$ cat src/rtl/crc8_frame_check.sv
// Receive-side CRC-8 frame checker: shifts each byte MSB-first through a bit-serial
// LFSR and reports the residue check when the byte flagged as last has been shifted.
module crc8_frame_check #(
   parameter logic [7:0] POLY = 8'h07,
   parameter logic [7:0] INIT = 8'h00
) (
   input  logic       clk,
   input  logic       rst_n,
   input  logic       clr,
   input  logic [7:0] in_data,
   input  logic       in_valid,
   input  logic       in_last,
   output logic       in_ready,
   output logic [7:0] crc_out,
   output logic       done,
   output logic       crc_ok,
   output logic       crc_err,
   output logic       len_err,
   output logic [1:0] dbg_state_o
);

   // Handshake: a byte transfers on a rising edge where in_valid && in_ready;
   // in_ready is high only in IDLE, and in_data/in_last are ignored otherwise.
   localparam logic [1:0] S_IDLE  = 2'd0;
   localparam logic [1:0] S_SHIFT = 2'd1;
   localparam logic [1:0] S_DONE  = 2'd2;

   logic [1:0] state_q, state_d;
   logic [7:0] crc_q, crc_d;
   logic [7:0] shreg_q, shreg_d;
   logic       last_q, last_d;
   logic [7:0] cnt_q, cnt_d;
   logic [2:0] bit_q, bit_d;
   logic       fb;
   logic       frame_ok;

   assign fb = crc_q[7] ^ shreg_q[7];

   always_comb begin
      state_d = state_q;
      crc_d   = crc_q;
      shreg_d = shreg_q;
      last_d  = last_q;
      cnt_d   = cnt_q;
      bit_d   = bit_q;
      case (state_q)
         S_IDLE: begin
            if (in_valid) begin
               shreg_d = in_data;
               last_d  = in_last;
               if (cnt_q != 8'hFF) cnt_d = cnt_q + 8'd1;
               bit_d   = 3'd0;
               state_d = S_SHIFT;
            end
         end
         S_SHIFT: begin
            crc_d   = {crc_q[6:0], 1'b0} ^ (fb ? POLY : 8'h00);
            shreg_d = {shreg_q[6:0], 1'b0};
            bit_d   = bit_q + 3'd1;
            if (bit_q == 3'd7) state_d = last_q ? S_DONE : S_IDLE;
         end
         S_DONE: begin
            crc_d   = INIT;
            cnt_d   = 8'd0;
            state_d = S_IDLE;
         end
         default: state_d = S_IDLE;
      endcase
      // Abort wins over every transition, including the result cycle.
      if (clr) begin
         state_d = S_IDLE;
         crc_d   = INIT;
         cnt_d   = 8'd0;
         bit_d   = 3'd0;
      end
   end

   always_ff @(posedge clk or negedge rst_n) begin
      if (!rst_n) begin
         state_q <= S_IDLE;
         crc_q   <= INIT;
         shreg_q <= 8'h00;
         last_q  <= 1'b0;
         cnt_q   <= 8'd0;
         bit_q   <= 3'd0;
      end else begin
         state_q <= state_d;
         crc_q   <= crc_d;
         shreg_q <= shreg_d;
         last_q  <= last_d;
         cnt_q   <= cnt_d;
         bit_q   <= bit_d;
      end
   end

   assign frame_ok    = (crc_q == 8'h00) && (cnt_q >= 8'd2);
   assign in_ready    = (state_q == S_IDLE);
   assign done        = (state_q == S_DONE) && !clr;
   assign crc_ok      = done && frame_ok;
   assign crc_err     = done && !frame_ok;
   assign len_err     = done && (cnt_q < 8'd2);
   assign crc_out     = crc_q;
   assign dbg_state_o = state_q;

endmodule

$ cat config.mk
export PLATFORM = ihp-sg13g2
export DESIGN_NAME = crc8_frame_check
export DESIGN_NICKNAME = d
export VERILOG_FILES = /design/src/rtl/crc8_frame_check.sv
export SDC_FILE = /design/constraint.sdc
export NUM_CORES = 1
export LEC_CHECK = 0
export BUFFER_PORTS_ARGS = -buffer_cell sg13g2_buf_4
export CORE_MARGIN = 20
export CORE_UTILIZATION = 50
export CTS_CLUSTER_SIZE = 6
export DETAILED_ROUTE_END_ITERATION = 10
export GPL_TIMING_DRIVEN = 0
export MAX_ROUTING_LAYER = Metal4
export PLACE_DENSITY = 0.82
export RECOVER_POWER = 25
export SYNTH_ARGS = -nofsm -noshare
export SYNTH_HDL_FRONTEND = slang
export SYNTH_SLANG_ARGS = --single-unit
$ cat constraint.sdc
create_clock -name clk -period 3 [get_ports clk]
set_clock_uncertainty 0.1 [all_clocks]
set_input_delay 0.6 -clock clk [delete_from_list [all_inputs] [get_ports clk]]
set_output_delay 0.6 -clock clk [all_outputs]
set_load 0.02 [all_outputs]
==> results.sh, run 1 <==
export IMPL_status="finished, final reports clean"
export IMPL_post_route_cells_drive_above_1_share_pct=21.40
export IMPL_grt_max_degree=9
export IMPL_dpl_instance_area_um2=3293
export IMPL_grt_pass1_wl_mm=8.985
export IMPL_cts_buffer_depth=2
export IMPL_fin_hold_ws_ns=0.2010
export IMPL_grt_use_total_pct=8.653
export IMPL_hold_class="flop to flop"
export IMPL_finalNetCount=228
export IMPL_die_area_um2=13230
export IMPL_crit_top_cell="buf_1"
export IMPL_critPathBufInv=4
export IMPL_drv_fanout=0
export IMPL_cp_slowest_cell="nor2b_1"
export IMPL_worstMarginPinSlew_ns=0.3180
export IMPL_postCtsHoldBufs=0
export IMPL_place_congestion=0.6128
export IMPL_cts_resized=0
export IMPL_start_util_pct=52.67
export IMPL_crit_required_ns=2.30
export IMPL_grt_overflow=0
export IMPL_postCtsSetupRepairBufs=0
export IMPL_root_buffer="buf_4"
export IMPL_pin_count=28
export IMPL_clk_pin_slew_ns=0.04
export IMPL_ys_seq_area_share_pct=52.24
export IMPL_critPathTopFamily="simple AND/OR/NAND/NOR gates"
export IMPL_drt_pass1_iterations=4
export IMPL_metal2_length_mm=2.697
export IMPL_hpwl_mm=4.225
export IMPL_yosys_area_top_type="dfrbpq_1"
export IMPL_cp_max_fo=8
export IMPL_worst_setup_path_type="flop to primary output"
export IMPL_yosys_warnings=1
export IMPL_final_setup_tns_ns=0
export IMPL_die_h_um=115.0
export IMPL_cts_sink_count=30
export IMPL_io_buffer_count=27
export IMPL_clock_power_share_pct=22.4
export IMPL_leakage_nw=141.7
export IMPL_crit_chain="buf_1 > buf_1 > nor2b_1 > nand2b_1 > inv_1 > and2_1 > buf_4"
export IMPL_syn_area_um2=2814
export IMPL_crit_path_max_incr_delay_ns=0.24
export IMPL_synthCells=165
export IMPL_vias_per_cell=6.614
export IMPL_core_um2=5343
export IMPL_drt_wl_total_mm=5.453
export IMPL_cp_start_kind="flop"
export IMPL_final_cell_mix="36 x buf_4, 30 x dfrbpq_1, 28 x a22oi_1"
export IMPL_syn_nets=178
export IMPL_power_switching_w=0.0001680
export IMPL_avgSynthCellArea_um2=17.06
export IMPL_ys_ff_latch=30
export IMPL_ir_drop_uv=1067
export IMPL_arrival_ns=1.38
export IMPL_wl_metal3_mm=2.585
export IMPL_yosys_top_cells_area="dfrbpq_1 52%, a22oi_1 11%, o21ai_1 4.2%, nor2_1 3.4%, inv_1 3.3%"
export IMPL_dr_wl_metal4_um=170
export IMPL_fmax_mhz=480.1
export IMPL_insertion_delay_ns=0.21
export IMPL_htreeDepth=3
export IMPL_taps=0
export IMPL_rsz0062_at_grt="false"
export IMPL_seqPwrFrac_pct=66.1
export IMPL_slew_headroom_pct=87.32
export IMPL_period_share_pct=69.44
export IMPL_slew_viol_final=0
export IMPL_drt_iter0_markers=84
export IMPL_vias=1422
export IMPL_synth_top_area_share_pct=52.24
export IMPL_netSwitchingFraction_pct=18.41
export IMPL_combPwrFrac_pct=11.5
export IMPL_diodes=0
export IMPL_worstSetupEndpointType="primary output"
export IMPL_finalHoldViolCount=0
export IMPL_period_minus_slack_ns=2.083
export IMPL_drtAntennaViolNets=0
export IMPL_rows=19
export IMPL_area_growth_pct=21.08
export IMPL_grt_pass1_vias=1468
export IMPL_cts_made_buffers=9
export IMPL_fin_area_um2=3407
export IMPL_cellPowerDensity_nw_per_um2=267.9
export IMPL_fin_util_pct=63.77
export IMPL_synth_cell_types=29
export IMPL_intPower_w=0.0007446
export IMPL_dieWidth_um=115.0
export IMPL_routedWlPerCell_um=25.36
export IMPL_cap_violations=0
export IMPL_layout_commonest_cell="buf_4"
export IMPL_setup_viol=0
export IMPL_drcViolationCount=0
export IMPL_antenna_found_initial=0
export IMPL_cts_tree="built"
## worst reg2reg max path: cells and delay by family (launching register included)
| family | cells | stage delay (ns) |
|---|---|---|
| AND/OR/NAND/NOR | 2 | 0.34 |
| buffers and inverters | 6 | 0.74 |
| AO/OA/AOI/OAI | 1 | 0.11 |
| flip-flops | 1 | 0.22 |
## through the flow
stage / setup WS, ns / std cells / power, W
6_report: 0.9169 / 215 / 0.0009127
5_1_grt: 0.7987 / 215 / 0.0009479
4_1_cts: 0.9138 / 215 / 0.0009163
3_5_place_dp: 0.9700 / 204 / 0.0007132
3_3_place_gp: 1.166 / 192 / 0.0007019
2_1_floorplan: 1.244 / 165 / 0.0006676
## sequential cells by signal (all words and copies together), names as in the netlist
signal	flops
bit_q	3
cnt_q	8
crc_out	8
dbg_state_o	2
last_q	1
shreg_q	8
## cell type report
cell class | count | area (um^2)
Sequential cell | 30 | 1470
Clock buffer | 9 | 130.6
Multi-Input combinational cell | 111 | 1139
Timing Repair Buffer | 39 | 471.7
Clock inverter | 2 | 10.89
Buffer | 7 | 92.53
Inverter | 17 | 92.53
Fill cell | 273 | 1936
## logic make-up after synthesis
family                 synth area share [%]
AO/OA/AOI/OAI                         18.99
multiplexers                          1.935
AND/OR/NAND/NOR                       18.12
buffers and inverters                 7.159
XOR/XNOR                              1.548
flip-flops                            52.24
## synthesized netlist by cell type, drive strengths merged
cell	number
nand4	2
nand2	6
nand3	3
nor3	6
a22oi	28
buf	7
nor2b	6
o21ai	13
and4	1
mux2	3
a21oi	9
a21o	2
or2	1
inv	17
nor4	6
and2	3
nand2b	3
xnor2	3
and3	2
nor2	14
dfrbpq	30
## power groups by stage
stage	clock, W	combinational (W)	sequential [W]
2_1_floorplan	0	0.0000614	0.000606
3_5_place_dp	0	0.000105	0.000608
6_report	0.000204	0.000105	0.000603
3_3_place_gp	0	0.0000958	0.000606
4_1_cts	0.000208	0.000106	0.000602
5_1_grt	0.000228	0.000115	0.000605
## worst paths after layout
kind	from	to	slack [ns]	cells after the start
max	dbg_state_o[1]	crc_ok	0.92	7
min	cnt_q[7]	cnt_q[7]	0.20	2
max reg2reg	dbg_state_o[0]	crc_out[5]	1.36	9
min reg2reg	cnt_q[7]	cnt_q[7]	0.20	2
max in group asynchronous	rst_n	crc_out[0]	1.71	3
min in group asynchronous	rst_n	crc_out[6]	0.51	1
## layer usage
metal | GRT usage (%) | up-vias | share of wire, %
Metal4 | 0.03730 | 0 | 3.1
Metal5 | - | - | 0
Metal1 | - | 718 | -
Metal2 | 14.81 | 667 | 49
Metal3 | 10.51 | 37 | 47
Note: power is estimated with default switching activity, not from simulation.
==> inputs of run 2 (changes only) <==
Clock period 3 ns to 2.15 ns, I/O delays scaled along.
==> run 2 against run 1 <==
Against the previous run:
- utilization is 0.068 points higher
- sequential share of layout area hardly changed
- combinational power is 40% higher
- via count is 0.14% lower
- worst setup slack worse by 0.69 ns
- critical path depth stayed put
- count of clock-buffer cells in the layout stayed put
- non-clock buffer count stayed put
- critical path type unchanged
- critical endpoint unchanged
- largest power group unchanged
==> results.sh, run 2 (synthesis results as in run 1) <==
export IMPL_status="finished, final reports clean"
export IMPL_seqPwrFrac_pct=66.1
export IMPL_drt_iter0_markers=84
export IMPL_routedWlPerCell_um=25.40
export IMPL_fmax_mhz=519.7
export IMPL_grt_max_degree=9
export IMPL_crit_chain="buf_1 > buf_1 > nor2b_1 > nand2b_1 > inv_1 > and2_1 > buf_4"
export IMPL_insertion_delay_ns=0.21
export IMPL_cellPowerDensity_nw_per_um2=373.4
export IMPL_finalHoldViolCount=0
export IMPL_setup_viol=0
export IMPL_cp_start_kind="flop"
export IMPL_cp_slowest_cell="nor2b_1"
export IMPL_clk_pin_slew_ns=0.04
export IMPL_cts_tree="built"
export IMPL_area_growth_pct=21.21
export IMPL_ir_drop_uv=1489
export IMPL_htreeDepth=3
export IMPL_cap_violations=0
export IMPL_die_area_um2=13230
export IMPL_final_cell_mix="36 x buf_4, 30 x dfrbpq_1, 28 x a22oi_1"
export IMPL_start_util_pct=52.67
export IMPL_pin_count=28
export IMPL_post_route_cells_drive_above_1_share_pct=21.86
export IMPL_postCtsSetupRepairBufs=0
export IMPL_rsz0062_at_grt="false"
export IMPL_postCtsHoldBufs=0
export IMPL_dieWidth_um=115.0
export IMPL_vias=1420
export IMPL_final_setup_tns_ns=0
export IMPL_finalNetCount=228
export IMPL_cts_buffer_depth=2
export IMPL_cts_made_buffers=9
export IMPL_antenna_found_initial=0
export IMPL_drv_fanout=0
export IMPL_hpwl_mm=4.225
export IMPL_taps=0
export IMPL_netSwitchingFraction_pct=18.42
export IMPL_cts_resized=0
export IMPL_grt_pass1_vias=1468
export IMPL_die_h_um=115.0
export IMPL_dr_wl_metal4_um=160
export IMPL_worstMarginPinSlew_ns=0.2531
export IMPL_period_share_pct=89.49
export IMPL_slew_viol_final=0
export IMPL_worstSetupEndpointType="primary output"
export IMPL_slew_headroom_pct=89.91
export IMPL_place_congestion=0.6128
export IMPL_period_minus_slack_ns=1.924
export IMPL_critPathBufInv=4
export IMPL_crit_path_max_incr_delay_ns=0.24
export IMPL_r2r_setup_slack_ns=0.51
export IMPL_crit_top_cell="buf_1"
export IMPL_rows=19
export IMPL_combPwrFrac_pct=11.6
export IMPL_cp_max_fo=8
export IMPL_io_buffer_count=27
export IMPL_metal2_length_mm=2.706
export IMPL_arrival_ns=1.39
export IMPL_drt_pass1_iterations=4
export IMPL_intPower_w=0.001039
export IMPL_critPathTopFamily="simple AND/OR/NAND/NOR gates"
export IMPL_crit_required_ns=1.62
export IMPL_worst_setup_path_type="flop to primary output"
export IMPL_core_um2=5343
export IMPL_clock_power_share_pct=22.4
export IMPL_leakage_nw=141.4
export IMPL_layout_commonest_cell="buf_4"
export IMPL_diodes=0
export IMPL_grt_pass1_wl_mm=8.985
export IMPL_root_buffer="buf_4"
export IMPL_vias_per_cell=6.605
export IMPL_drt_wl_total_mm=5.461
export IMPL_cts_sink_count=30
export IMPL_grt_overflow=0
export IMPL_hold_class="flop to flop"
export IMPL_top_layer_used="Metal4"
export IMPL_wl_metal3_mm=2.593
export IMPL_drcViolationCount=0
export IMPL_drtAntennaViolNets=0
export IMPL_fin_util_pct=63.84
export IMPL_power_switching_w=0.0002346
export IMPL_grt_use_total_pct=8.653
-- run 2: final cells by class --
cell class / count / area [um^2]
flip-flops and latches: 30 / 1470
clock buffers: 9 / 130.6
repair buffers: 39 / 471.7
clock inverters: 2 / 10.89
fillers: 273 / 1932
plain buffers: 7 / 92.53
inverters: 17 / 92.53
multi-input cells: 111 / 1143
-- run 2: tightest hold or removal path, stage by stage, from the launching register on --
cell,delay (ns)
dfrbpq_1,0.19
a21oi_1,0.05
nor2b_1,0.03
-- run 2: power by group through the flow --
| stage | registers (W) | clock network (W) | logic, W |
|---|---|---|---|
| 2_1_floorplan | 0.000846 | 0 | 0.0000857 |
| 3_3_place_gp | 0.000846 | 0 | 0.000134 |
| 3_5_place_dp | 0.000848 | 0 | 0.000147 |
| 4_1_cts | 0.000841 | 0.000291 | 0.000147 |
| 5_1_grt | 0.000844 | 0.000318 | 0.000161 |
| 6_report | 0.000842 | 0.000285 | 0.000147 |
-- run 2: path summary, 6_finish.rpt --
kind / from / end / depth (start not counted)
hold / removal: cnt_q[7] / cnt_q[7] / 2
hold reg to reg: cnt_q[7] / cnt_q[7] / 2
setup reg to reg: dbg_state_o[0] / crc_out[5] / 9
setup / recovery: dbg_state_o[1] / crc_ok / 7
min in group asynchronous: rst_n / crc_out[6] / 1
max in group asynchronous: rst_n / crc_out[0] / 3
-- run 2: per-layer routing --
metal   vias up  global-route usage [%]
Metal2      667                   14.81
Metal5        -                       -
Metal4        0                 0.03730
Metal1      718                       -
Metal3       35                   10.51
-- run 2: through the flow --
stage | setup slack, ns | hold slack (ns) | total power [W] | std cells | instance area, um^2
4_1_cts | 0.2338 | 0.1981 | 0.001279 | 215 | 3435
3_3_place_gp | 0.6563 | 0.1917 | 0.0009794 | 192 | 3206
2_1_floorplan | 0.7072 | 0.1714 | 0.0009315 | 165 | 2814
5_1_grt | 0.1090 | 0.2188 | 0.001323 | 215 | 3411
6_report | 0.2260 | 0.2010 | 0.001274 | 215 | 3411
3_5_place_dp | 0.4600 | 0.1886 | 0.0009951 | 204 | 3293
==> inputs of run 3 (changes only) <==
Settings changed: CELL_PAD_IN_SITES_DETAIL_PLACEMENT set to 1, CELL_PAD_IN_SITES_GLOBAL_PLACEMENT set to 1, CORE_UTILIZATION 50 to 48, PLACE_DENSITY 0.82 to 0.94.
Clock period 2.15 ns to 2.3 ns, I/O delays scaled along.
==> run 3 against run 2 <==
Against the previous run:
- die area is 2.7% higher
- non-clock buffer count rose by 1
- critical path depth unchanged
- flip-flop and latch count stayed put
- register-to-register slack better by 0.40 ns
- final area increased by 0.90%
- sequential share of layout area decreased by 0.39 points
- final cell count up 0.47%
- critical endpoint unchanged
==> results.sh, run 3 (synthesis results as in run 1) <==
export IMPL_pin_count=28
export IMPL_worst_setup_path_type="flop to primary output"
export IMPL_die_area_um2=13590
export IMPL_grt_pass1_wl_mm=9.540
export IMPL_dieWidth_um=116.6
export IMPL_antenna_found_initial=0
export IMPL_period_share_pct=82.91
export IMPL_wl_metal3_mm=2.560
export IMPL_grt_overflow=0
export IMPL_clk_pin_slew_ns=0.04
export IMPL_cts_buffer_depth=2
export IMPL_hpwl_mm=4.590
export IMPL_core_um2=5481
export IMPL_power_w=0.001195
export IMPL_cellPowerDensity_nw_per_um2=347.3
export IMPL_multi_input_area_um2=1143
export IMPL_grt_pass1_vias=1536
export IMPL_root_buffer="buf_4"
export IMPL_fin_hold_ws_ns=0.2014
export IMPL_critPathBufInv=4
export IMPL_metal2_length_mm=3.273
export IMPL_layout_commonest_cell="buf_4"
export IMPL_fmax_mhz=524.4
export IMPL_cp_max_fo=8
export IMPL_diodes=0
export IMPL_crit_path_max_incr_delay_ns=0.23
export IMPL_insertion_delay_ns=0.22
export IMPL_drt_iter0_markers=75
export IMPL_place_congestion=0.6263
export IMPL_crit_chain="buf_8 > buf_1 > nor2b_1 > nand2b_1 > inv_1 > and2_1 > buf_4"
export IMPL_cp_slowest_cell="dfrbpq_1"
export IMPL_start_util_pct=51.34
export IMPL_htreeDepth=3
export IMPL_leakage_nw=125.3
export IMPL_slew_viol_final=0
export IMPL_ir_drop_uv=1781
export IMPL_grt_use_total_pct=8.751
export IMPL_hold_class="flop to flop"
export IMPL_area_growth_pct=22.31
export IMPL_seq_area_um2=1470
export IMPL_cts_resized=0
export IMPL_cap_violations=0
export IMPL_postCtsHoldBufs=0
export IMPL_arrival_ns=1.35
export IMPL_worstMarginPinSlew_ns=0.2600
export IMPL_final_setup_tns_ns=0
export IMPL_drt_pass1_iterations=4
export IMPL_worstSetupEndpointType="primary output"
export IMPL_vias=1461
export IMPL_dr_wl_metal4_um=112
export IMPL_final_cell_mix="36 x buf_4, 30 x dfrbpq_1, 28 x a22oi_1"
export IMPL_cts_tree="built"
export IMPL_crit_required_ns=1.74
export IMPL_taps=0
export IMPL_drcViolationCount=0
export IMPL_critPathTopFamily="simple AND/OR/NAND/NOR gates"
export IMPL_rows=19
export IMPL_drtAntennaViolNets=0
export IMPL_drv_fanout=0
export IMPL_slew_headroom_pct=89.63
export IMPL_routedWlPerCell_um=27.53
export IMPL_cts_made_buffers=9
export IMPL_cp_start_kind="flop"
export IMPL_grt_max_degree=9
export IMPL_finalHoldViolCount=0
export IMPL_drt_wl_total_mm=5.947
export IMPL_fillers=366
export IMPL_io_buffer_count=27
export IMPL_period_minus_slack_ns=1.907
export IMPL_die_h_um=116.6
export IMPL_post_route_cells_drive_above_1_share_pct=22.22
export IMPL_vias_per_cell=6.764
export IMPL_postCtsSetupRepairBufs=0
export IMPL_finalNetCount=229
export IMPL_rsz0062_at_grt="false"
export IMPL_status="finished, final reports clean"
export IMPL_cts_sink_count=30
export IMPL_setup_viol=0
[run 3: cell count changes in the layout (fill, tap and decap cells not counted), sizes merged]
cell / before / now
dlygate4sd2: 0 / 1
[run 3: per-layer routing]
metal	part of all wire [%]	GRT usage (%)	up-vias
Metal5	0	-	-
Metal1	-	-	719
Metal3	43	9.832	36
Metal4	1.9	0	0
Metal2	55	16.06	706
[run 3: cell type report]
cell class,instances,share of cell area [%]
plain buffers,7,3.163
clock buffers,9,3.795
flip-flops and latches,30,42.70
clock inverters,2,0.3163
multi-input cells,111,33.21
repair buffers,40,14.13
inverters,17,2.688
[run 3: per-stage QoR]
stage          instances  setup slack, ns  utilization, %  instance area (um^2)
6_report             216           0.3932           62.79                  3442
5_1_grt              216           0.2538           62.79                  3442
4_1_cts              216           0.3689           62.79                  3442
3_5_place_dp         205           0.5429           60.21                  3300
3_3_place_gp         192           0.7373           58.49                  3206
2_1_floorplan        165           0.8239               -                  2814
[run 3: worst reg2reg max path: cells and delay by family, from the launching register on]
family / cells / stage delay [ns]
flip-flops: 1 / 0.20
AND/OR/NAND/NOR: 2 / 0.29
buffers and inverters: 5 / 0.55
AO/OA/AOI/OAI: 1 / 0.12
[run 3: final timing paths]
check                          startpoint  slack, ns              to  cells past startpoint
max                        dbg_state_o[1]       0.39          crc_ok                      7
min                                last_q       0.20  dbg_state_o[1]                      2
max reg2reg                dbg_state_o[0]       0.91      crc_out[4]                      8
min reg2reg                        last_q       0.20  dbg_state_o[1]                      2
max in group asynchronous           rst_n       0.97      crc_out[1]                      4
min in group asynchronous           rst_n       0.56      shreg_q[7]                      2
[run 3: report_power, final]
part | switching [W] | internal (W)
logic | 0.0000741 | 0.0000658
clock network | 0.000123 | 0.000145
registers | 0.0000264 | 0.000761
total | 0.000223 | 0.000972
